===== src/rtl/btn_pkg.sv =====
// Shared definitions for the push-button conditioning front end.
package btn_pkg;

    typedef enum logic [1:0] {
        IDLE_HI = 2'd0,
        CHK_LO  = 2'd1,
        IDLE_LO = 2'd2,
        CHK_HI  = 2'd3
    } chan_state_e;

    localparam int DEBOUNCE_10MS_50MHZ = 500000;

endpackage


===== src/rtl/debounce_channel.sv =====
// One button channel: two-flop synchroniser, stability counter and a 4-state
// accept FSM producing a registered active-low clean level.
module debounce_channel
    import btn_pkg::*;
#(
    parameter int STABLE_CYCLES = DEBOUNCE_10MS_50MHZ,
    parameter int CNT_W         = 19
) (
    input  logic Clock,
    input  logic Reset,
    input  logic Raw,
    output logic Clean,
    output logic Checking
);

    localparam logic [CNT_W-1:0] CNT_LAST = CNT_W'(STABLE_CYCLES - 1);

    logic             s1_q, s1_d;
    logic             s2_q, s2_d;
    logic             clean_q, clean_d;
    logic [CNT_W-1:0] cnt_q, cnt_d;
    chan_state_e      state_q, state_d;

    always_ff @(posedge Clock) begin
        if (!Reset) begin
            s1_q    <= 1'b1;
            s2_q    <= 1'b1;
            clean_q <= 1'b1;
            cnt_q   <= '0;
            state_q <= IDLE_HI;
        end else begin
            s1_q    <= s1_d;
            s2_q    <= s2_d;
            clean_q <= clean_d;
            cnt_q   <= cnt_d;
            state_q <= state_d;
        end
    end

    always_comb begin
        s1_d    = Raw;
        s2_d    = s1_q;
        state_d = state_q;
        cnt_d   = cnt_q;
        clean_d = clean_q;
        unique case (state_q)
            IDLE_HI: begin
                clean_d = 1'b1;
                if (!s2_q) begin
                    state_d = CHK_LO;
                    cnt_d   = CNT_W'(1);
                end else begin
                    cnt_d   = '0;
                end
            end
            CHK_LO: begin
                // Any reversal throws away all accumulated credit.
                if (s2_q) begin
                    state_d = IDLE_HI;
                    cnt_d   = '0;
                end else if (cnt_q == CNT_LAST) begin
                    state_d = IDLE_LO;
                    clean_d = 1'b0;
                    cnt_d   = '0;
                end else begin
                    cnt_d   = cnt_q + CNT_W'(1);
                end
            end
            IDLE_LO: begin
                clean_d = 1'b0;
                if (s2_q) begin
                    state_d = CHK_HI;
                    cnt_d   = CNT_W'(1);
                end else begin
                    cnt_d   = '0;
                end
            end
            CHK_HI: begin
                if (!s2_q) begin
                    state_d = IDLE_LO;
                    cnt_d   = '0;
                end else if (cnt_q == CNT_LAST) begin
                    state_d = IDLE_HI;
                    clean_d = 1'b1;
                    cnt_d   = '0;
                end else begin
                    cnt_d   = cnt_q + CNT_W'(1);
                end
            end
            default: begin
                state_d = IDLE_HI;
                clean_d = 1'b1;
                cnt_d   = '0;
            end
        endcase
    end

    assign Clean    = clean_q;
    assign Checking = (state_q == CHK_LO) || (state_q == CHK_HI);

endmodule


===== src/rtl/button_debouncer.sv =====
// NBTN independent debounce channels plus a registered any-channel-checking flag.
module button_debouncer
    import btn_pkg::*;
#(
    parameter int NBTN          = 4,
    parameter int STABLE_CYCLES = DEBOUNCE_10MS_50MHZ,
    parameter int CNT_W         = 19
) (
    input  logic            Clock,
    input  logic            Reset,
    input  logic [NBTN-1:0] BtnRaw,
    output logic [NBTN-1:0] BtnClean,
    output logic            Busy
);

    // The counter must be able to hold STABLE_CYCLES-1.
    if ((64'd1 << CNT_W) <= 64'(STABLE_CYCLES)) begin : g_bad_cnt_w
        $error("button_debouncer: CNT_W too small for STABLE_CYCLES");
    end

    logic [NBTN-1:0] checking;
    logic            busy_q, busy_d;

    for (genvar i = 0; i < NBTN; i++) begin : g_chan
        debounce_channel #(
            .STABLE_CYCLES(STABLE_CYCLES),
            .CNT_W        (CNT_W)
        ) u_chan (
            .Clock   (Clock),
            .Reset   (Reset),
            .Raw     (BtnRaw[i]),
            .Clean   (BtnClean[i]),
            .Checking(checking[i])
        );
    end

    always_comb begin
        busy_d = |checking;
    end

    always_ff @(posedge Clock) begin
        if (!Reset) busy_q <= 1'b0;
        else        busy_q <= busy_d;
    end

    assign Busy = busy_q;

endmodule


===== config.mk =====
export PLATFORM = ihp-sg13g2
export DESIGN_NAME = button_debouncer
export DESIGN_NICKNAME = d
export VERILOG_FILES = /design/src/rtl/btn_pkg.sv /design/src/rtl/debounce_channel.sv /design/src/rtl/button_debouncer.sv
export SDC_FILE = /design/constraint.sdc
export NUM_CORES = 1
export LEC_CHECK = 0
export ABC_CLOCK_PERIOD_IN_PS = 4310
export BUFFER_PORTS_ARGS = -buffer_cell sg13g2_buf_2
export CORE_AREA = 24 24 182 122
export CTS_CLUSTER_DIAMETER = 30
export DETAILED_ROUTE_END_ITERATION = 7
export DIE_AREA = 0 0 206 146
export PLACE_DENSITY = 0.83
export SLEW_MARGIN = 20
export SYNTH_ARGS = -nofsm -noshare
export SYNTH_HDL_FRONTEND = slang
export SYNTH_SLANG_ARGS = --single-unit
export TNS_END_PERCENT = 100

===== constraint.sdc =====
create_clock -name Clock -period 4.31 [get_ports Clock]
set_clock_uncertainty 0.2 [all_clocks]
set_input_delay 1.0775 -clock Clock [delete_from_list [all_inputs] [get_ports Clock]]
set_output_delay 1.0775 -clock Clock [all_outputs]
set_load 0.005 [all_outputs]

===== ihp-sg13g2_excerpts/config.mk =====
# Some lines of ihp-sg13g2/config.mk
# The design's config.mk overrides what is set with ?=.
export DONT_USE_CELLS += \
sg13g2_lgcp_1 \
sg13g2_sighold \
sg13g2_slgcp_1 \
sg13g2_dfrbp_2
export IO_PLACER_V ?= Metal2
export IO_PLACER_H ?= Metal3
export MIN_ROUTING_LAYER    ?= Metal2
export MAX_ROUTING_LAYER    ?= Metal5

===== ihp-sg13g2_excerpts/tech.lef =====
# Some lines of ihp-sg13g2/lef/sg13g2_tech.lef
LAYER Metal1
  TYPE ROUTING ;
  DIRECTION HORIZONTAL ;
  PITCH 0.42 ;
  WIDTH 0.16 ;
END Metal1
LAYER Metal2
  TYPE ROUTING ;
  DIRECTION VERTICAL ;
  PITCH 0.48 ;
  WIDTH 0.20 ;
END Metal2
LAYER Metal3
  TYPE ROUTING ;
  DIRECTION HORIZONTAL ;
  PITCH 0.42 ;
  WIDTH 0.20 ;
END Metal3
LAYER Metal4
  TYPE ROUTING ;
  DIRECTION VERTICAL ;
  PITCH 0.48 ;
  WIDTH 0.20 ;
END Metal4
LAYER Metal5
  TYPE ROUTING ;
  DIRECTION HORIZONTAL ;
  PITCH 0.42 ;
  WIDTH 0.20 ;
END Metal5
# Some lines of ihp-sg13g2/lef/sg13g2_stdcell.lef
SITE CoreSite
  CLASS CORE ;
  SIZE 0.48 BY 3.78 ;
END CoreSite

===== ihp-sg13g2_excerpts/setRC.tcl =====
# Some lines of ihp-sg13g2/setRC.tcl
# Resistance in kohm and capacitance in pF, per um of wire. Final timing uses extracted values instead.
set_layer_rc -layer Metal2 -resistance 2.53519E-03 -capacitance 1.69121E-04
set_layer_rc -layer Metal3 -resistance 1.54329E-03 -capacitance 1.82832E-04
set_layer_rc -layer Metal4 -resistance 6.31424E-04 -capacitance 1.66454E-04
set_layer_rc -layer Metal5 -resistance 6.84051E-04 -capacitance 8.57431E-05
set_wire_rc -signal -resistance 2.07259E-03 -capacitance 1.73072E-04
set_wire_rc -clock -resistance 2.48603E-03 -capacitance 1.44812E-04

===== ihp-sg13g2_excerpts/cells.lib =====
/* Parts of the Liberty data used for synthesis and timing (excerpt, values as in the source).
   Cells: for some kinds of gate, the type with the most total area after synthesis of the first
   run. Some cells of the worst setup path after layout of the first run are included. Some of that
   path's arcs have their delay table, with only the index points near the path's slews and loads.
   Where several tables fit an arc's edges, the slowest sets its delay; tables that set no delay on
   this path are left out. Other cells, attributes and tables are omitted. */
/* ihp-sg13g2/lib/sg13g2_stdcell_typ_1p20V_25C.lib */
library (sg13g2_stdcell_typ_1p20V_25C) {
  delay_model : table_lookup;
  capacitive_load_unit (1,pf);
  leakage_power_unit : "1pW";
  time_unit : "1ns";
  voltage_unit : "1V";
  input_threshold_pct_fall : 50;
  input_threshold_pct_rise : 50;
  nom_temperature : 25;
  nom_voltage : 1.2;
  output_threshold_pct_fall : 50;
  output_threshold_pct_rise : 50;
  slew_lower_threshold_pct_fall : 20;
  slew_lower_threshold_pct_rise : 20;
  slew_upper_threshold_pct_fall : 80;
  slew_upper_threshold_pct_rise : 80;
  operating_conditions (sg13g2_stdcell_typ_1p20V_25C) {
    process : 1;
    temperature : 25;
    voltage : 1.2;
  }
  lu_table_template (TIMING_DELAY_7x7ds1) {
    variable_1 : input_net_transition;
    variable_2 : total_output_net_capacitance;
  }
  cell (sg13g2_a21oi_1) {
    area : 9.072;
    pin (Y) {
      direction : "output";
      function : "!((A1*A2)+B1)";
      timing () {
        related_pin : "B1";
        timing_sense : negative_unate;
        timing_type : combinational;
        when : "(A1 * !A2)";
        cell_rise (TIMING_DELAY_7x7ds1) {
          index_1 ("0.174, 0.3294");
          index_2 ("0.001, 0.0234");
          values ( \
            "0.0880628, 0.246723", \
            "0.110441, 0.306734" \
          );
        }
      }
    }
    pin (A1) {
      direction : "input";
      capacitance : 0.00301392;
      rise_capacitance : 0.00298592;
      fall_capacitance : 0.00304192;
    }
    pin (A2) {
      direction : "input";
      capacitance : 0.00304949;
      rise_capacitance : 0.00309582;
      fall_capacitance : 0.00300316;
    }
    pin (B1) {
      direction : "input";
      capacitance : 0.00287829;
      rise_capacitance : 0.0029488;
      fall_capacitance : 0.00280779;
    }
  }
  cell (sg13g2_buf_1) {
    area : 7.2576;
    pin (X) {
      direction : "output";
      function : "A";
      timing () {
        related_pin : "A";
        timing_sense : positive_unate;
        timing_type : combinational;
        cell_rise (TIMING_DELAY_7x7ds1) {
          index_1 ("0.0186, 0.0966, 0.174");
          index_2 ("0.001, 0.0234, 0.039");
          values ( \
            "0.0497009, 0.115315, 0.158891", \
            "0.0829743, 0.149228, 0.192875", \
            "0.103788, 0.170779, 0.214343" \
          );
        }
      }
    }
    pin (A) {
      direction : "input";
      capacitance : 0.00226339;
      rise_capacitance : 0.00229273;
      fall_capacitance : 0.00223405;
    }
  }
  cell (sg13g2_buf_2) {
    area : 9.072;
    pin (X) {
      direction : "output";
      function : "A";
      timing () {
        related_pin : "A";
        timing_sense : positive_unate;
        timing_type : combinational;
        cell_rise (TIMING_DELAY_7x7ds1) {
          index_1 ("0.0186, 0.0966");
          index_2 ("0.001, 0.0468, 0.078");
          values ( \
            "0.0560683, 0.126202, 0.169967", \
            "0.0935084, 0.164723, 0.20844" \
          );
        }
      }
    }
    pin (A) {
      direction : "input";
      capacitance : 0.00261926;
      rise_capacitance : 0.002663;
      fall_capacitance : 0.00257552;
    }
  }
  cell (sg13g2_dfrbpq_1) {
    area : 48.9888;
    cell_leakage_power : 510.516;
    pin (Q) {
      direction : "output";
      function : "IQ";
    }
    pin (CLK) {
      direction : "input";
      capacitance : 0.00276968;
      rise_capacitance : 0.00296935;
      fall_capacitance : 0.00253673;
    }
    pin (D) {
      direction : "input";
      capacitance : 0.00141962;
      rise_capacitance : 0.00140953;
      fall_capacitance : 0.00142972;
    }
    pin (RESET_B) {
      direction : "input";
      capacitance : 0.00508666;
      rise_capacitance : 0.00509659;
      fall_capacitance : 0.00507838;
    }
    ff (IQ,IQN) {
      clear : "RESET_B'";
      clocked_on : "CLK";
      next_state : "D";
    }
  }
  cell (sg13g2_nand2b_1) {
    area : 9.072;
    pin (Y) {
      direction : "output";
      function : "!(!A_N*B)";
      timing () {
        related_pin : "A_N";
        timing_sense : positive_unate;
        timing_type : combinational;
        cell_fall (TIMING_DELAY_7x7ds1) {
          index_1 ("0.0966, 0.174, 0.3294");
          index_2 ("0.001, 0.0234, 0.039");
          values ( \
            "0.0948581, 0.191487, 0.25572", \
            "0.11484, 0.211766, 0.276001", \
            "0.142651, 0.240671, 0.305152" \
          );
        }
      }
    }
    pin (A_N) {
      direction : "input";
      capacitance : 0.00224218;
      rise_capacitance : 0.0022721;
      fall_capacitance : 0.00221226;
    }
    pin (B) {
      direction : "input";
      capacitance : 0.00302537;
      rise_capacitance : 0.00314371;
      fall_capacitance : 0.00290704;
    }
  }
  cell (sg13g2_nor2_1) {
    area : 7.2576;
    cell_leakage_power : 82.9235;
    pin (Y) {
      direction : "output";
      function : "!(A+B)";
    }
    pin (A) {
      direction : "input";
      capacitance : 0.00304068;
      rise_capacitance : 0.00301218;
      fall_capacitance : 0.00306918;
    }
    pin (B) {
      direction : "input";
      capacitance : 0.00291906;
      rise_capacitance : 0.00299277;
      fall_capacitance : 0.00284534;
    }
  }
  cell (sg13g2_xnor2_1) {
    area : 14.5152;
    cell_leakage_power : 194.767;
    pin (Y) {
      direction : "output";
      function : "!(A^B)";
    }
    pin (A) {
      direction : "input";
      capacitance : 0.00562179;
      rise_capacitance : 0.00565498;
      fall_capacitance : 0.0055886;
    }
    pin (B) {
      direction : "input";
      capacitance : 0.00508831;
      rise_capacitance : 0.00510961;
      fall_capacitance : 0.00506701;
    }
  }
}

; Use of the excerpt's cells after synthesis of the first run
[synth_cells_by_type]
columns = cell, n, area_um2
row1 = dfrbpq_1, 97, 4751.9
row2 = nor2_1, 86, 624.2
row3 = xnor2_1, 41, 595.1
row4 = buf_1, 30, 217.7
row5 = nand2b_1, 18, 163.3
row6 = a21oi_1, 10, 90.7
row7 = buf_2, 8, 72.6
row8 = other types (21), 216, 2298.8
row9 = total, 506, 8814.4

; Slew, load and delay along the final worst setup path of the first run
; With extracted wires. A load is pins plus wire; the timer also models wire resistance, so a delay can differ from the table's value at that load.
[layout_launch]
path_kind = input port to flip-flop
input_arrival_ns = 1.0775
[layout_path_arcs]
columns = cell, pins, edge_in_out, wire_delay_in_ns, input_slew_ns, output_load_pF, cell_delay_ns
row1 = buf_2, A to X, rise to rise, 0.0001, 0.0001, 0.0238, 0.0816
row2 = buf_1, A to X, rise to rise, 0.0005, 0.0574, 0.0345, 0.1628
row3 = nand3_1, B to Y, rise to fall, 0.0008, 0.1461, 0.0224, 0.2362
row4 = nand2b_1, A_N to Y, fall to fall, 0.0004, 0.2116, 0.0317, 0.2526
row5 = a21oi_1, B1 to Y, fall to rise, 0.0003, 0.1915, 0.0031, 0.1059
[layout_capture]
arrival_ns = 1.9188
required_time_ns = 4.2784
setup_slack_ns = 2.3596

==> flow_summary.json, run 1 <==
{
  "status": "complete, but fails checks",
  "violations": "max-fanout violations",
  "internal-power_uw": 1780,
  "timing.max_slew.rel_slack": 0.843,
  "synth_area_leaders": "dfrbpq_1, nor2_1, xnor2_1, xor2_1, nand3_1",
  "worst-setup-path-type": "in -> reg",
  "num_tap_cells": 0,
  "layout_min_cycle_time_ns": 1.95,
  "drt_pass1_iterations": 5,
  "cellPowerDensity_mw_per_mm2": 205,
  "htree_levels": 4,
  "total_standard_cell_area_after_synthesis_mm2": 0.00881,
  "timing.critical_path.buf_inv": 2,
  "routed-via-count": 3377,
  "insertedDiodeCount": 0,
  "critPathMaxStageDelay_ns": 0.25,
  "fanout_violations": 1,
  "cp_data_arrival_time_ns": 1.92,
  "cts_root_buffer": "buf_8",
  "gp_congestion": 0.458,
  "multi_input_area_mm2": 0.00360,
  "endpoint_kind": "flip-flop",
  "viasPerCell": 5.51,
  "synth-main-ff-cell": "dfrbpq_1",
  "worstMarginPinSlew_ns": 0.394,
  "place.detailed.hpwl_mm": 8.89,
  "max_cap_viol_count": 0,
  "finalWirelength_mm": 11.9,
  "cts-root-to-sink-buffers": 2,
  "timing_hold_violations_final": 0,
  "finish.net_count": 606,
  "fp.dieW_um": 206,
  "final_cells": 613,
  "number_of_global_route_vias_before_repair": 3508,
  "post_synth.cell_area_avg_um2": 17.4,
  "synthDistinctLibCells": 28,
  "cpMaxStageDelayCell": "nand2b_1",
  "number_of_antenna_violations_at_the_first_check_in_global_routing": 0,
  "switchingPower_uw": 294,
  "fillerInstances": 704,
  "crit_chain": "buf_2 -> buf_1 -> nand3_1 -> nand2b_1 -> a21oi_1",
  "fmaxAchievable_ghz": 0.513,
  "route.detailed.drc": 0,
  "fin_area_mm2": 0.0102,
  "design.die.area_mm2": 0.0301,
  "ranking_of_synthesized_cells_by_instance_count": "dfrbpq_1, nor2_1, xnor2_1",
  "synth_top_area_share": 0.539,
  "post_cts_setup_buffers": 0,
  "synth.ff_latch_count": 97,
  "finalSetupViolCount": 0,
  "timing.critical_path.max_delay_family": "simple AND/OR/NAND/NOR gates",
  "worst_slack_ns": 2.36,
  "global_route_wire_length_before_repair_mm": 20.6,
  "routed-wl-metal3_mm": 5.09,
  "synthDominantAreaCellType": "dfrbpq_1",
  "timing_max_transition_violations_final": 0,
  "power.share.switching": 0.141,
  "clock_sinks": 97,
  "crit_required_ns": 4.28,
  "timing.setup.tns_ns": 0,
  "power.static_leakage_uw": 0.348,
  "worst-path-max-fanout": 8,
  "synth.yosys.seq_area_share": 0.539,
  "clock_latency_ns": 0.30,
  "wirelength_metal2_mm": 6.54,
  "tritoncts_clock_tree": "done",
  "post_cts_hold_buffer_count": 0,
  "start_util": 0.591,
  "largest_net_degree_at_the_start_of_global_routing": 17,
  "syn-instance-count": 506,
  "groute.usage.overall": 0.0581,
  "post-place-ws_ns": 2.05,
  "timing.final.crit_share": 0.453,
  "dpl_cell_area_mm2": 0.00932,
  "global_route.overflow_total": 0,
  "worst_hold_path_type": "reg -> reg",
  "buffers_on_ports": 10,
  "seqPwrFrac": 0.585,
  "comb_power_share": 0.010,
  "route.detailed.wl_per_inst_um": 19.4,
  "placed_cells_incl_taps": 581,
  "flow.area_growth_from_synthesis_pct": 15.2,
  "sequential_cell_area_mm2": 0.00475,
  "power_frac_clock": 0.405,
  "io_pins": 11,
  "cts_resizes": 0,
  "dieHeight_um": 146,
  "routed-wl-metal4_um": 290,
  "max-vdd-ir-drop_v": 0.00372,
  "drt_iter0_markers": 288,
  "core-area_mm2": 0.0149,
  "share_of_post_route_cells_with_drive_strength_above_1": 0.0506,
  "std_cell_rows": 25,
  "number_of_buffers_created_by_cts": 17,
  "grt_setup_unrepaired": "no",
  "cts.clk_slew.worst_paths_ns": 0.03,
  "synth-warning-count": 1,
  "detail-route-antenna-nets": 0,
  "yosys.cell_count.top_type": "dfrbpq_1",
  "critPathLaunchType": "input port",
  "final_core_util": 0.680
}
==> state kept, by name, summed over array words and instances (netlist names) <==
name and cells:
g_chan.u_chan.cnt_q 76, g_chan.u_chan.state_q 8, g_chan.u_chan.Clean 4, g_chan.u_chan.s1_q 4
g_chan.u_chan.s2_q 4, Busy 1
==> worst paths after layout <==
check                                       start                              endpoint  slack [ns]  cells past startpoint
max                                         Reset  g_chan[1].u_chan.cnt_q[8]$_SDFF_PN0_        2.36                      5
min              g_chan[2].u_chan.s1_q$_SDFF_PN1_      g_chan[2].u_chan.s2_q$_SDFF_PN1_        0.06                      1
min reg2reg      g_chan[2].u_chan.s1_q$_SDFF_PN1_      g_chan[2].u_chan.s2_q$_SDFF_PN1_        0.06                      1
max reg2reg  g_chan[3].u_chan.cnt_q[1]$_SDFF_PN0_   g_chan[3].u_chan.Clean$_SDFFE_PN1P_        2.60                      5
==> cell usage in the layout (no fill, tap or decap), types with 18 or more instances in the layout <==
cell / synthesis / routed
nand2_1: 30 / 30
nand3_1: 27 / 27
nor2_1: 86 / 86
inv_1: 19 / 34
nand4_1: 18 / 18
xor2_1: 33 / 33
nor4_1: 21 / 21
nand2b_1: 18 / 18
xnor2_1: 41 / 41
tiehi: 1 / 97
dfrbpq_1: 97 / 97
==> kinds of logic after synthesis <==
family | share of synthesized area
flops | 0.539
compound gates | 0.0245
xor+xnor | 0.122
simple gates | 0.250
buf+inv | 0.0517
other cells | 0.000823
mux | 0.0124
==> worst reg2reg max path, stage delays in order, from the launching register on <==
cell and delay [ns]:
dfrbpq_1 0.23, nand4_1 0.35, nor2_1 0.31, and4_1 0.23, mux2_1 0.18, o21ai_1 0.08
==> metal layers <==
metal,GRT usage,part of all wire,up-vias
Metal1,-,-,1850
Metal5,0,0,-
Metal2,0.146,0.55,1468
Metal4,0,0.024,0
Metal3,0.0920,0.43,59
==> power groups by stage <==
stage / Combinational, uW / Clock [uW] / Sequential [uW]
2_1_floorplan: 17.3 / 0 / 1220
3_5_place_dp: 19.8 / 0 / 1230
5_1_grt: 25.1 / 898 / 1210
6_report: 21.7 / 842 / 1220
3_3_place_gp: 19.6 / 0 / 1230
4_1_cts: 20.1 / 859 / 1210
==> cell type report <==
class,count,share of cell area
Inverter,19,0.0102
Clock buffer,17,0.0738
Clock inverter,15,0.00804
Tie cell,97,0.0693
Timing Repair Buffer,20,0.0161
Multi-Input combinational cell,348,0.355
Sequential cell,97,0.468
==> through the flow <==
step	total power (uW)	hold slack, ns
after floorplan	1240	0.0526
after global placement	1250	0.0555
after detailed placement	1250	0.0586
after CTS	2090	0.0666
after global routing	2140	0.0791
final	2080	0.0641
(Power assumes the default switching activity.)
==> run 2: changes to the inputs <==
--- a/config.mk
+++ b/config.mk
@@ -5,13 +5,14 @@
 export SDC_FILE = /design/constraint.sdc
 export NUM_CORES = 1
 export LEC_CHECK = 0
-export ABC_CLOCK_PERIOD_IN_PS = 4310
+export ABC_AREA = 1
+export ABC_CLOCK_PERIOD_IN_PS = 1760
 export BUFFER_PORTS_ARGS = -buffer_cell sg13g2_buf_2
-export CORE_AREA = 24 24 182 122
+export CORE_AREA = 24 24 183 123
 export CTS_CLUSTER_DIAMETER = 30
 export DETAILED_ROUTE_END_ITERATION = 7
-export DIE_AREA = 0 0 206 146
-export PLACE_DENSITY = 0.83
+export DIE_AREA = 0 0 207 147
+export PLACE_DENSITY = 0.81
 export SLEW_MARGIN = 20
 export SYNTH_ARGS = -nofsm -noshare
 export SYNTH_HDL_FRONTEND = slang
==> constraint.sdc (replaced) <==
create_clock -name Clock -period 1.76 [get_ports Clock]
set_clock_uncertainty 0.2 [all_clocks]
set_input_delay 0.44 -clock Clock [delete_from_list [all_inputs] [get_ports Clock]]
set_output_delay 0.44 -clock Clock [all_outputs]
set_load 0.005 [all_outputs]
==> run 2 against run 1 <==
The run ends with max-fanout violations, negative setup slack unresolved; sequential share of layout area fell by 2.2 points; utilization rose by 3.3 points; critical path depth rose by 10; non-clock buffer count rose by 96; final cell count rose by 22%; global-route usage rose by 0.62 points; routed wire length rose by 16%; first-iteration DRC count fell by 3.8%; combinational power rose to 2.7 times the previous value; clock-buffer cell count did not move; sequential cell count did not move; critical path type is now reg -> reg.
==> flow_summary.json, run 2 <==
{
  "route.detailed.drc": 0,
  "synth-warning-count": 1,
  "post-place-ws_ns": -0.0804,
  "register_with_the_most_flip_flops": "g_chan.u_chan.cnt_q",
  "post_synth.cell_area_avg_um2": 16.0,
  "fanout_violations": 1,
  "io_pins": 11,
  "layout_min_cycle_time_ns": 1.83,
  "syn-instance-count": 511,
  "layout.cells.most_common_list": "tiehi, buf_1, inv_1",
  "worst_slack_ns": -0.0688,
  "total_standard_cell_area_after_synthesis_mm2": 0.00818,
  "cts-root-to-sink-buffers": 2,
  "finalWirelength_mm": 13.9,
  "finalSetupViolCount": 4,
  "cts.clk_slew.worst_paths_ns": 0.03,
  "cp_data_arrival_time_ns": 1.80,
  "worst_min_delay_path_startpoint": "g_chan[3].u_chan.s1_q$_SDFF_PN1_",
  "timing_hold_violations_final": 0,
  "buffers_on_ports": 10,
  "routed-via-count": 3874,
  "start_util": 0.545,
  "fmaxAchievable_ghz": 0.547,
  "worst-r2r-cell-count": 15,
  "flow.area_growth_from_synthesis_pct": 30.8,
  "place.detailed.hpwl_mm": 9.05,
  "synth.yosys.seq_area_share": 0.581,
  "share_of_post_route_cells_with_drive_strength_above_1": 0.161,
  "number_of_antenna_violations_at_the_first_check_in_global_routing": 0,
  "r2r-end": "g_chan[3].u_chan.cnt_q[18]$_SDFF_PN0_",
  "cpMaxStageDelayCell": "dfrbpq_2",
  "crit-reg2reg-launch": "g_chan[3].u_chan.cnt_q[0]$_SDFF_PN0_",
  "synth-main-ff-cell": "dfrbpq_1",
  "insertedDiodeCount": 0,
  "min_delay_path_depth": 1,
  "synth_top_area_share": 0.581,
  "timing_max_transition_violations_final": 0,
  "final_common_cell": "tiehi",
  "core-area_mm2": 0.0150,
  "crit_chain": "nand2_2 -> nor2b_2 -> nand2_2 -> nor2b_2 -> nand3_1 -> buf_1 -> nor2b_2 -> nand2_2 -> nor2b_2 -> nand4_1 -> nor3_2 -> buf_2 -> nand3_1 -> nand2_1 -> a21oi_1",
  "ranking_of_synthesized_cells_by_instance_count": "dfrbpq_1, nor2_1, inv_1",
  "number_of_buffers_created_by_cts": 17,
  "dieHeight_um": 147,
  "violations": "max-fanout violations, negative setup slack",
  "gp_congestion": 0.442,
  "timing.critical_path.mode_cell": "nor2b_2",
  "tritoncts_clock_tree": "done",
  "critPathLaunchType": "flip-flop",
  "worst-path-max-fanout": 3,
  "finish.net_count": 739,
  "yosys.cell_count.top_type": "dfrbpq_1",
  "synth_area_leaders": "dfrbpq_1, nor2_1, nor3_1, inv_1, a21oi_1",
  "worst_hold_path_type": "reg -> reg",
  "grt_setup_unrepaired": "yes",
  "largest_register_ffs": 76,
  "std_cell_rows": 25,
  "clock_latency_ns": 0.30,
  "endpoint_kind": "flip-flop",
  "largest_net_degree_at_the_start_of_global_routing": 17,
  "cellPowerDensity_mw_per_mm2": 478,
  "critPathMaxStageDelay_ns": 0.18,
  "regs_by_ff_count": "g_chan.u_chan.cnt_q: 76 flops, g_chan.u_chan.state_q: 8 flops",
  "num_tap_cells": 0,
  "groute.usage.overall": 0.0643,
  "max-vdd-ir-drop_v": 0.00976,
  "r2r_setup_slack_ns": -0.07,
  "timing.max_slew.rel_slack": 0.891,
  "design.die.area_mm2": 0.0304,
  "htree_levels": 4,
  "timing.final.crit_share": 1.04,
  "synthDistinctLibCells": 24,
  "clock_sinks": 97,
  "global_route.overflow_total": 0,
  "route.detailed.wl_per_inst_um": 18.6,
  "hold_crit_endpoint": "g_chan[3].u_chan.s2_q$_SDFF_PN1_",
  "worstMarginPinSlew_ns": 0.272,
  "status": "complete, but fails checks",
  "worst-setup-path-type": "reg -> reg",
  "power.static_leakage_uw": 0.331,
  "number_of_global_route_vias_before_repair": 3882,
  "max_cap_viol_count": 0,
  "drt_iter0_markers": 277,
  "synth.ff_latch_count": 97,
  "detail-route-antenna-nets": 0,
  "fin_hold_ws_ns": 0.0564,
  "viasPerCell": 5.19,
  "post_cts_hold_buffer_count": 0,
  "global_route_wire_length_before_repair_mm": 23.0,
  "drt_pass1_iterations": 5,
  "fp.dieW_um": 207,
  "synthDominantAreaCellType": "dfrbpq_1",
  "cts_root_buffer": "buf_8",
  "crit_required_ns": 1.73
}
run 2: changes by cell type in the layout (fill, tap and decap cells not counted), moves of 13 or more:
cell	delta
xor2_1	-28
xnor2_1	-36
nor2_2	+17
nor2b_2	+13
buf_1	+86
nor4_1	-14
inv_1	+59
nor3_2	+16
nor3_1	+47
nand2_2	+16
run 2: metal layers:
layer | vias to the layer above | track usage | wire length [um] | share of wire
Metal3 | 97 | 0.0952 | 5610 | 0.40
Metal2 | 1703 | 0.170 | 7850 | 0.57
Metal5 | - | 0 | 0 | 0
Metal4 | 0 | 0 | 415 | 0.030
Metal1 | 2074 | - | - | -
run 2: cell families after synthesis:
family / after synthesis / share of synthesized area
flops: 97 / 0.581
xor+xnor: 10 / 0.0177
compound gates: 35 / 0.0401
buf+inv: 94 / 0.0645
other cells: 1 / 0.000887
simple gates: 274 / 0.296
run 2: timing repair:
item	4_1_cts	5_1_grt
resized for setup	9	49
pin swaps	9	24
setup buffers	60	32
setup endpoints to repair	10	28
run 2: metrics by stage:
step	area [um2]	util	setup TNS (ns)	power [uW]	cells
after global routing	10700	0.713	-2.08	5250	746
after detailed placement	9100	0.606	-0.360	3060	634
after floorplan	8880	-	0	3040	607
after CTS	10400	0.692	-0.00870	5140	726
final	10700	0.713	-0.222	5110	746
after global placement	9100	0.606	0	3050	634
run 2: worst max-delay path by stage:
stage	cells past startpoint	slack [ns]	to	start
floorplan	11	0.02	g_chan[2].u_chan.cnt_q[18]$_SDFF_PN0_	g_chan[2].u_chan.cnt_q[0]$_SDFF_PN0_
global placement	14	0.04	g_chan[1].u_chan.cnt_q[17]$_SDFF_PN0_	g_chan[1].u_chan.cnt_q[0]$_SDFF_PN0_
detailed placement	16	-0.08	g_chan[0].u_chan.cnt_q[18]$_SDFF_PN0_	g_chan[0].u_chan.cnt_q[0]$_SDFF_PN0_
CTS	14	-0.007	g_chan[3].u_chan.cnt_q[18]$_SDFF_PN0_	g_chan[3].u_chan.cnt_q[0]$_SDFF_PN0_
global route	15	-0.19	g_chan[3].u_chan.cnt_q[18]$_SDFF_PN0_	g_chan[3].u_chan.cnt_q[0]$_SDFF_PN0_
finish	15	-0.07	g_chan[3].u_chan.cnt_q[18]$_SDFF_PN0_	g_chan[3].u_chan.cnt_q[0]$_SDFF_PN0_
run 2: power breakdown:
| group | total [uW] | switching [uW] | internal, uW |
|---|---|---|---|
| combinational | 58.0 | 42.5 | 15.5 |
| clock | 2080 | 690 | 1390 |
| sequential | 2980 | 5.55 | 2970 |
| total | 5110 | 738 | 4370 |
run 2: final cells by class:
cell class / count / area (um2)
flip-flops and latches: 97 / 4770
inverters: 85 / 475
clock buffers: 17 / 749
tie cells: 97 / 704
clock inverters: 15 / 81.6
multi-input cells: 319 / 3040
fillers: 671 / 4310
repair buffers: 116 / 878
run 2: critical path, delay by kind of cell (launching register included):
kind / cells / cell delay [ns]
AO/OA/AOI/OAI: 1 / 0.06
buffers and inverters: 2 / 0.22
flip-flops: 1 / 0.18
AND/OR/NAND/NOR: 12 / 1.04
==> run 3: changes to the inputs <==
--- a/config.mk
+++ b/config.mk
@@ -8,11 +8,13 @@
 export ABC_AREA = 1
 export ABC_CLOCK_PERIOD_IN_PS = 1760
 export BUFFER_PORTS_ARGS = -buffer_cell sg13g2_buf_2
-export CORE_AREA = 24 24 183 123
+export CELL_PAD_IN_SITES_DETAIL_PLACEMENT = 1
+export CELL_PAD_IN_SITES_GLOBAL_PLACEMENT = 2
+export CORE_AREA = 24 24 217 144
 export CTS_CLUSTER_DIAMETER = 30
 export DETAILED_ROUTE_END_ITERATION = 7
-export DIE_AREA = 0 0 207 147
-export PLACE_DENSITY = 0.81
+export DIE_AREA = 0 0 241 168
+export PLACE_DENSITY = 0.8
 export SLEW_MARGIN = 20
 export SYNTH_ARGS = -nofsm -noshare
 export SYNTH_HDL_FRONTEND = slang
==> run 3 against run 2 <==
The flow still finishes with violations (max-fanout violations, negative setup slack); first-iteration DRC count decreased by 45%; sequential cell count unchanged; routed wire length increased by 7.8%; utilization decreased by 24 points; die area increased by 33%; non-clock buffer count increased by 7; critical path type unchanged.
==> flow_summary.json, run 3 (same netlist as run 2, synthesis figures left out) <==
{
  "status": "complete, but fails checks",
  "violations": "max-fanout violations, negative setup slack",
  "routed-wl-metal4_um": 243,
  "drt_pass1_iterations": 4,
  "clock_latency_ns": 0.30,
  "share_of_post_route_cells_with_drive_strength_above_1": 0.159,
  "grt.metal2_usage": 0.133,
  "register_with_the_most_flip_flops": "g_chan.u_chan.cnt_q",
  "clock_sinks": 97,
  "placed_cells_incl_taps": 636,
  "grt_setup_unrepaired": "yes",
  "tritoncts_clock_tree": "done",
  "cts.clk_slew.worst_paths_ns": 0.03,
  "detail-route-antenna-nets": 0,
  "timing.critical_path.max_delay_family": "simple AND/OR/NAND/NOR gates",
  "regs_by_ff_count": "g_chan.u_chan.cnt_q: 76 flops, g_chan.u_chan.state_q: 8 flops",
  "worst-setup-path-type": "reg -> reg",
  "dieHeight_um": 168,
  "crit_chain": "nand2_2 -> nor2_2 -> nand2_2 -> nor2b_2 -> nand3_1 -> nor2_2 -> buf_1 -> nand2_2 -> nor2b_2 -> nand2_2 -> nor2_2 -> nand2_2 -> nor3_2 -> nand2_2 -> buf_1 -> o21ai_1 -> nor2_1",
  "cts_root_buffer": "buf_8",
  "gp_congestion": 0.457,
  "route.detailed.wl_per_inst_um": 19.9,
  "finish.net_count": 746,
  "max_cap_viol_count": 0,
  "worstSetupPathDepth": 17,
  "crit-reg2reg-launch": "g_chan[0].u_chan.cnt_q[0]$_SDFF_PN0_",
  "r2r_setup_slack_ns": -0.07,
  "final_common_cell": "buf_1",
  "timing.max_slew.rel_slack": 0.909,
  "global_route_wire_length_before_repair_mm": 24.6,
  "largest_register_ffs": 76,
  "viasPerCell": 5.12,
  "cellPowerDensity_mw_per_mm2": 475,
  "final_cells": 753,
  "start_util": 0.362,
  "timing.critical_path.mode_cell": "nand2_2",
  "crit_required_ns": 1.74,
  "fp.dieW_um": 241,
  "groute.usage.overall": 0.0513,
  "timing_max_transition_violations_final": 0,
  "groute.layer.metal4.usage": 0.000431,
  "r2r-end": "g_chan[0].u_chan.cnt_q[17]$_SDFF_PN0_",
  "place.detailed.hpwl_mm": 9.87,
  "finalSetupViolCount": 8,
  "timing.critical_path.from": "g_chan[0].u_chan.cnt_q[0]$_SDFF_PN0_",
  "layout_min_cycle_time_ns": 1.83,
  "design.die.area_mm2": 0.0405,
  "power.static_leakage_uw": 0.706,
  "insertedDiodeCount": 0,
  "number_of_global_route_vias_before_repair": 4129,
  "fin_hold_ws_ns": 0.0646,
  "number_of_antenna_violations_at_the_first_check_in_global_routing": 0,
  "worst-path-max-fanout": 3,
  "critPathLaunchType": "flip-flop",
  "flow.area_growth_from_synthesis_pct": 31.8,
  "global_route.overflow_total": 0,
  "cts-root-to-sink-buffers": 2,
  "grt_busiest_layer": "Metal2",
  "crit_path_end": "g_chan[0].u_chan.cnt_q[17]$_SDFF_PN0_",
  "routed-via-count": 3854,
  "grt.metal3_usage": 0.0776,
  "cpMaxStageDelayCell": "dfrbpq_2",
  "buffers_on_ports": 10,
  "cp_data_arrival_time_ns": 1.81,
  "core-area_mm2": 0.0226,
  "worstMarginPinSlew_ns": 0.228,
  "worst_slack_ns": -0.0723,
  "fin_area_mm2": 0.0108,
  "finalWirelength_mm": 15.0,
  "fmaxAchievable_ghz": 0.546,
  "timing.critical_path.buf_inv": 2,
  "wirelength_metal2_mm": 8.57,
  "endpoint_kind": "flip-flop",
  "max-vdd-ir-drop_v": 0.00927,
  "routed-wl-metal3_mm": 6.13,
  "drt_iter0_markers": 152,
  "critPathMaxStageDelay_ns": 0.19,
  "dpl_cell_area_mm2": 0.00911,
  "htree_levels": 4,
  "num_tap_cells": 0,
  "worst_hold_path_type": "reg -> reg",
  "largest_net_degree_at_the_start_of_global_routing": 17,
  "number_of_buffers_created_by_cts": 17,
  "worst-r2r-cell-count": 17,
  "route.detailed.drc": 0,
  "timing_hold_violations_final": 0,
  "power.total_uw": 5130,
  "io_pins": 11,
  "layout.cells.most_common_list": "buf_1, tiehi, inv_1",
  "fanout_violations": 1,
  "timing.final.crit_share": 1.04,
  "std_cell_rows": 31
}
-- run 3: timing repair --
item / in CTS / in global routing
pin swaps: 7 / 27
setup buffers: 67 / 42
endpoints found under the setup margin: 10 / 34
resized for setup: 9 / 51
hold buffers: 0 / 0
-- run 3: report_power, final --
part	switching, uW	internal, uW	total (uW)
Combinational	42.4	15.1	57.6
Sequential	6.01	2970	2980
Clock	703	1390	2090
-- run 3: cell type report --
cell class | instances | area, um2
clock buffer | 17 | 749
clock inverter | 15 | 81.6
fill | 1608 | 11800
inverter | 85 | 475
multi-input combinational | 319 | 3050
sequential | 97 | 4760
tie | 97 | 704
timing repair buffer | 123 | 965
-- run 3: per-layer routing --
layer / share of wire / vias up
Metal2: 0.57 / 1718
Metal5: 0 / -
Metal4: 0.016 / 0
Metal3: 0.41 / 40
Metal1: - / 2096
-- run 3: worst min path at each step --
stage	start	endpoint	slack, ns	cells after the start
3_5_place_dp	g_chan[2].u_chan.s1_q$_SDFF_PN1_	g_chan[2].u_chan.s2_q$_SDFF_PN1_	0.06	1
3_3_place_gp	g_chan[2].u_chan.s1_q$_SDFF_PN1_	g_chan[2].u_chan.s2_q$_SDFF_PN1_	0.06	1
5_1_grt	g_chan[0].u_chan.s1_q$_SDFF_PN1_	g_chan[0].u_chan.s2_q$_SDFF_PN1_	0.07	1
6_report	g_chan[2].u_chan.s1_q$_SDFF_PN1_	g_chan[2].u_chan.s2_q$_SDFF_PN1_	0.06	1
4_1_cts	g_chan[2].u_chan.s1_q$_SDFF_PN1_	g_chan[2].u_chan.s2_q$_SDFF_PN1_	0.07	1
2_1_floorplan	g_chan[0].u_chan.s1_q$_SDFF_PN1_	g_chan[0].u_chan.s2_q$_SDFF_PN1_	0.05	1
-- run 3: through the flow --
| stage | TNS (ns) | util | setup slack, ns |
|---|---|---|---|
| floorplan | 0 | - | 0.0210 |
| global placement | 0 | 0.403 | 0.00536 |
| detailed placement | -0.204 | 0.403 | -0.0751 |
| CTS | 0 | 0.462 | 0.000305 |
| global route | -2.77 | 0.477 | -0.234 |
| finish | -0.229 | 0.477 | -0.0723 |
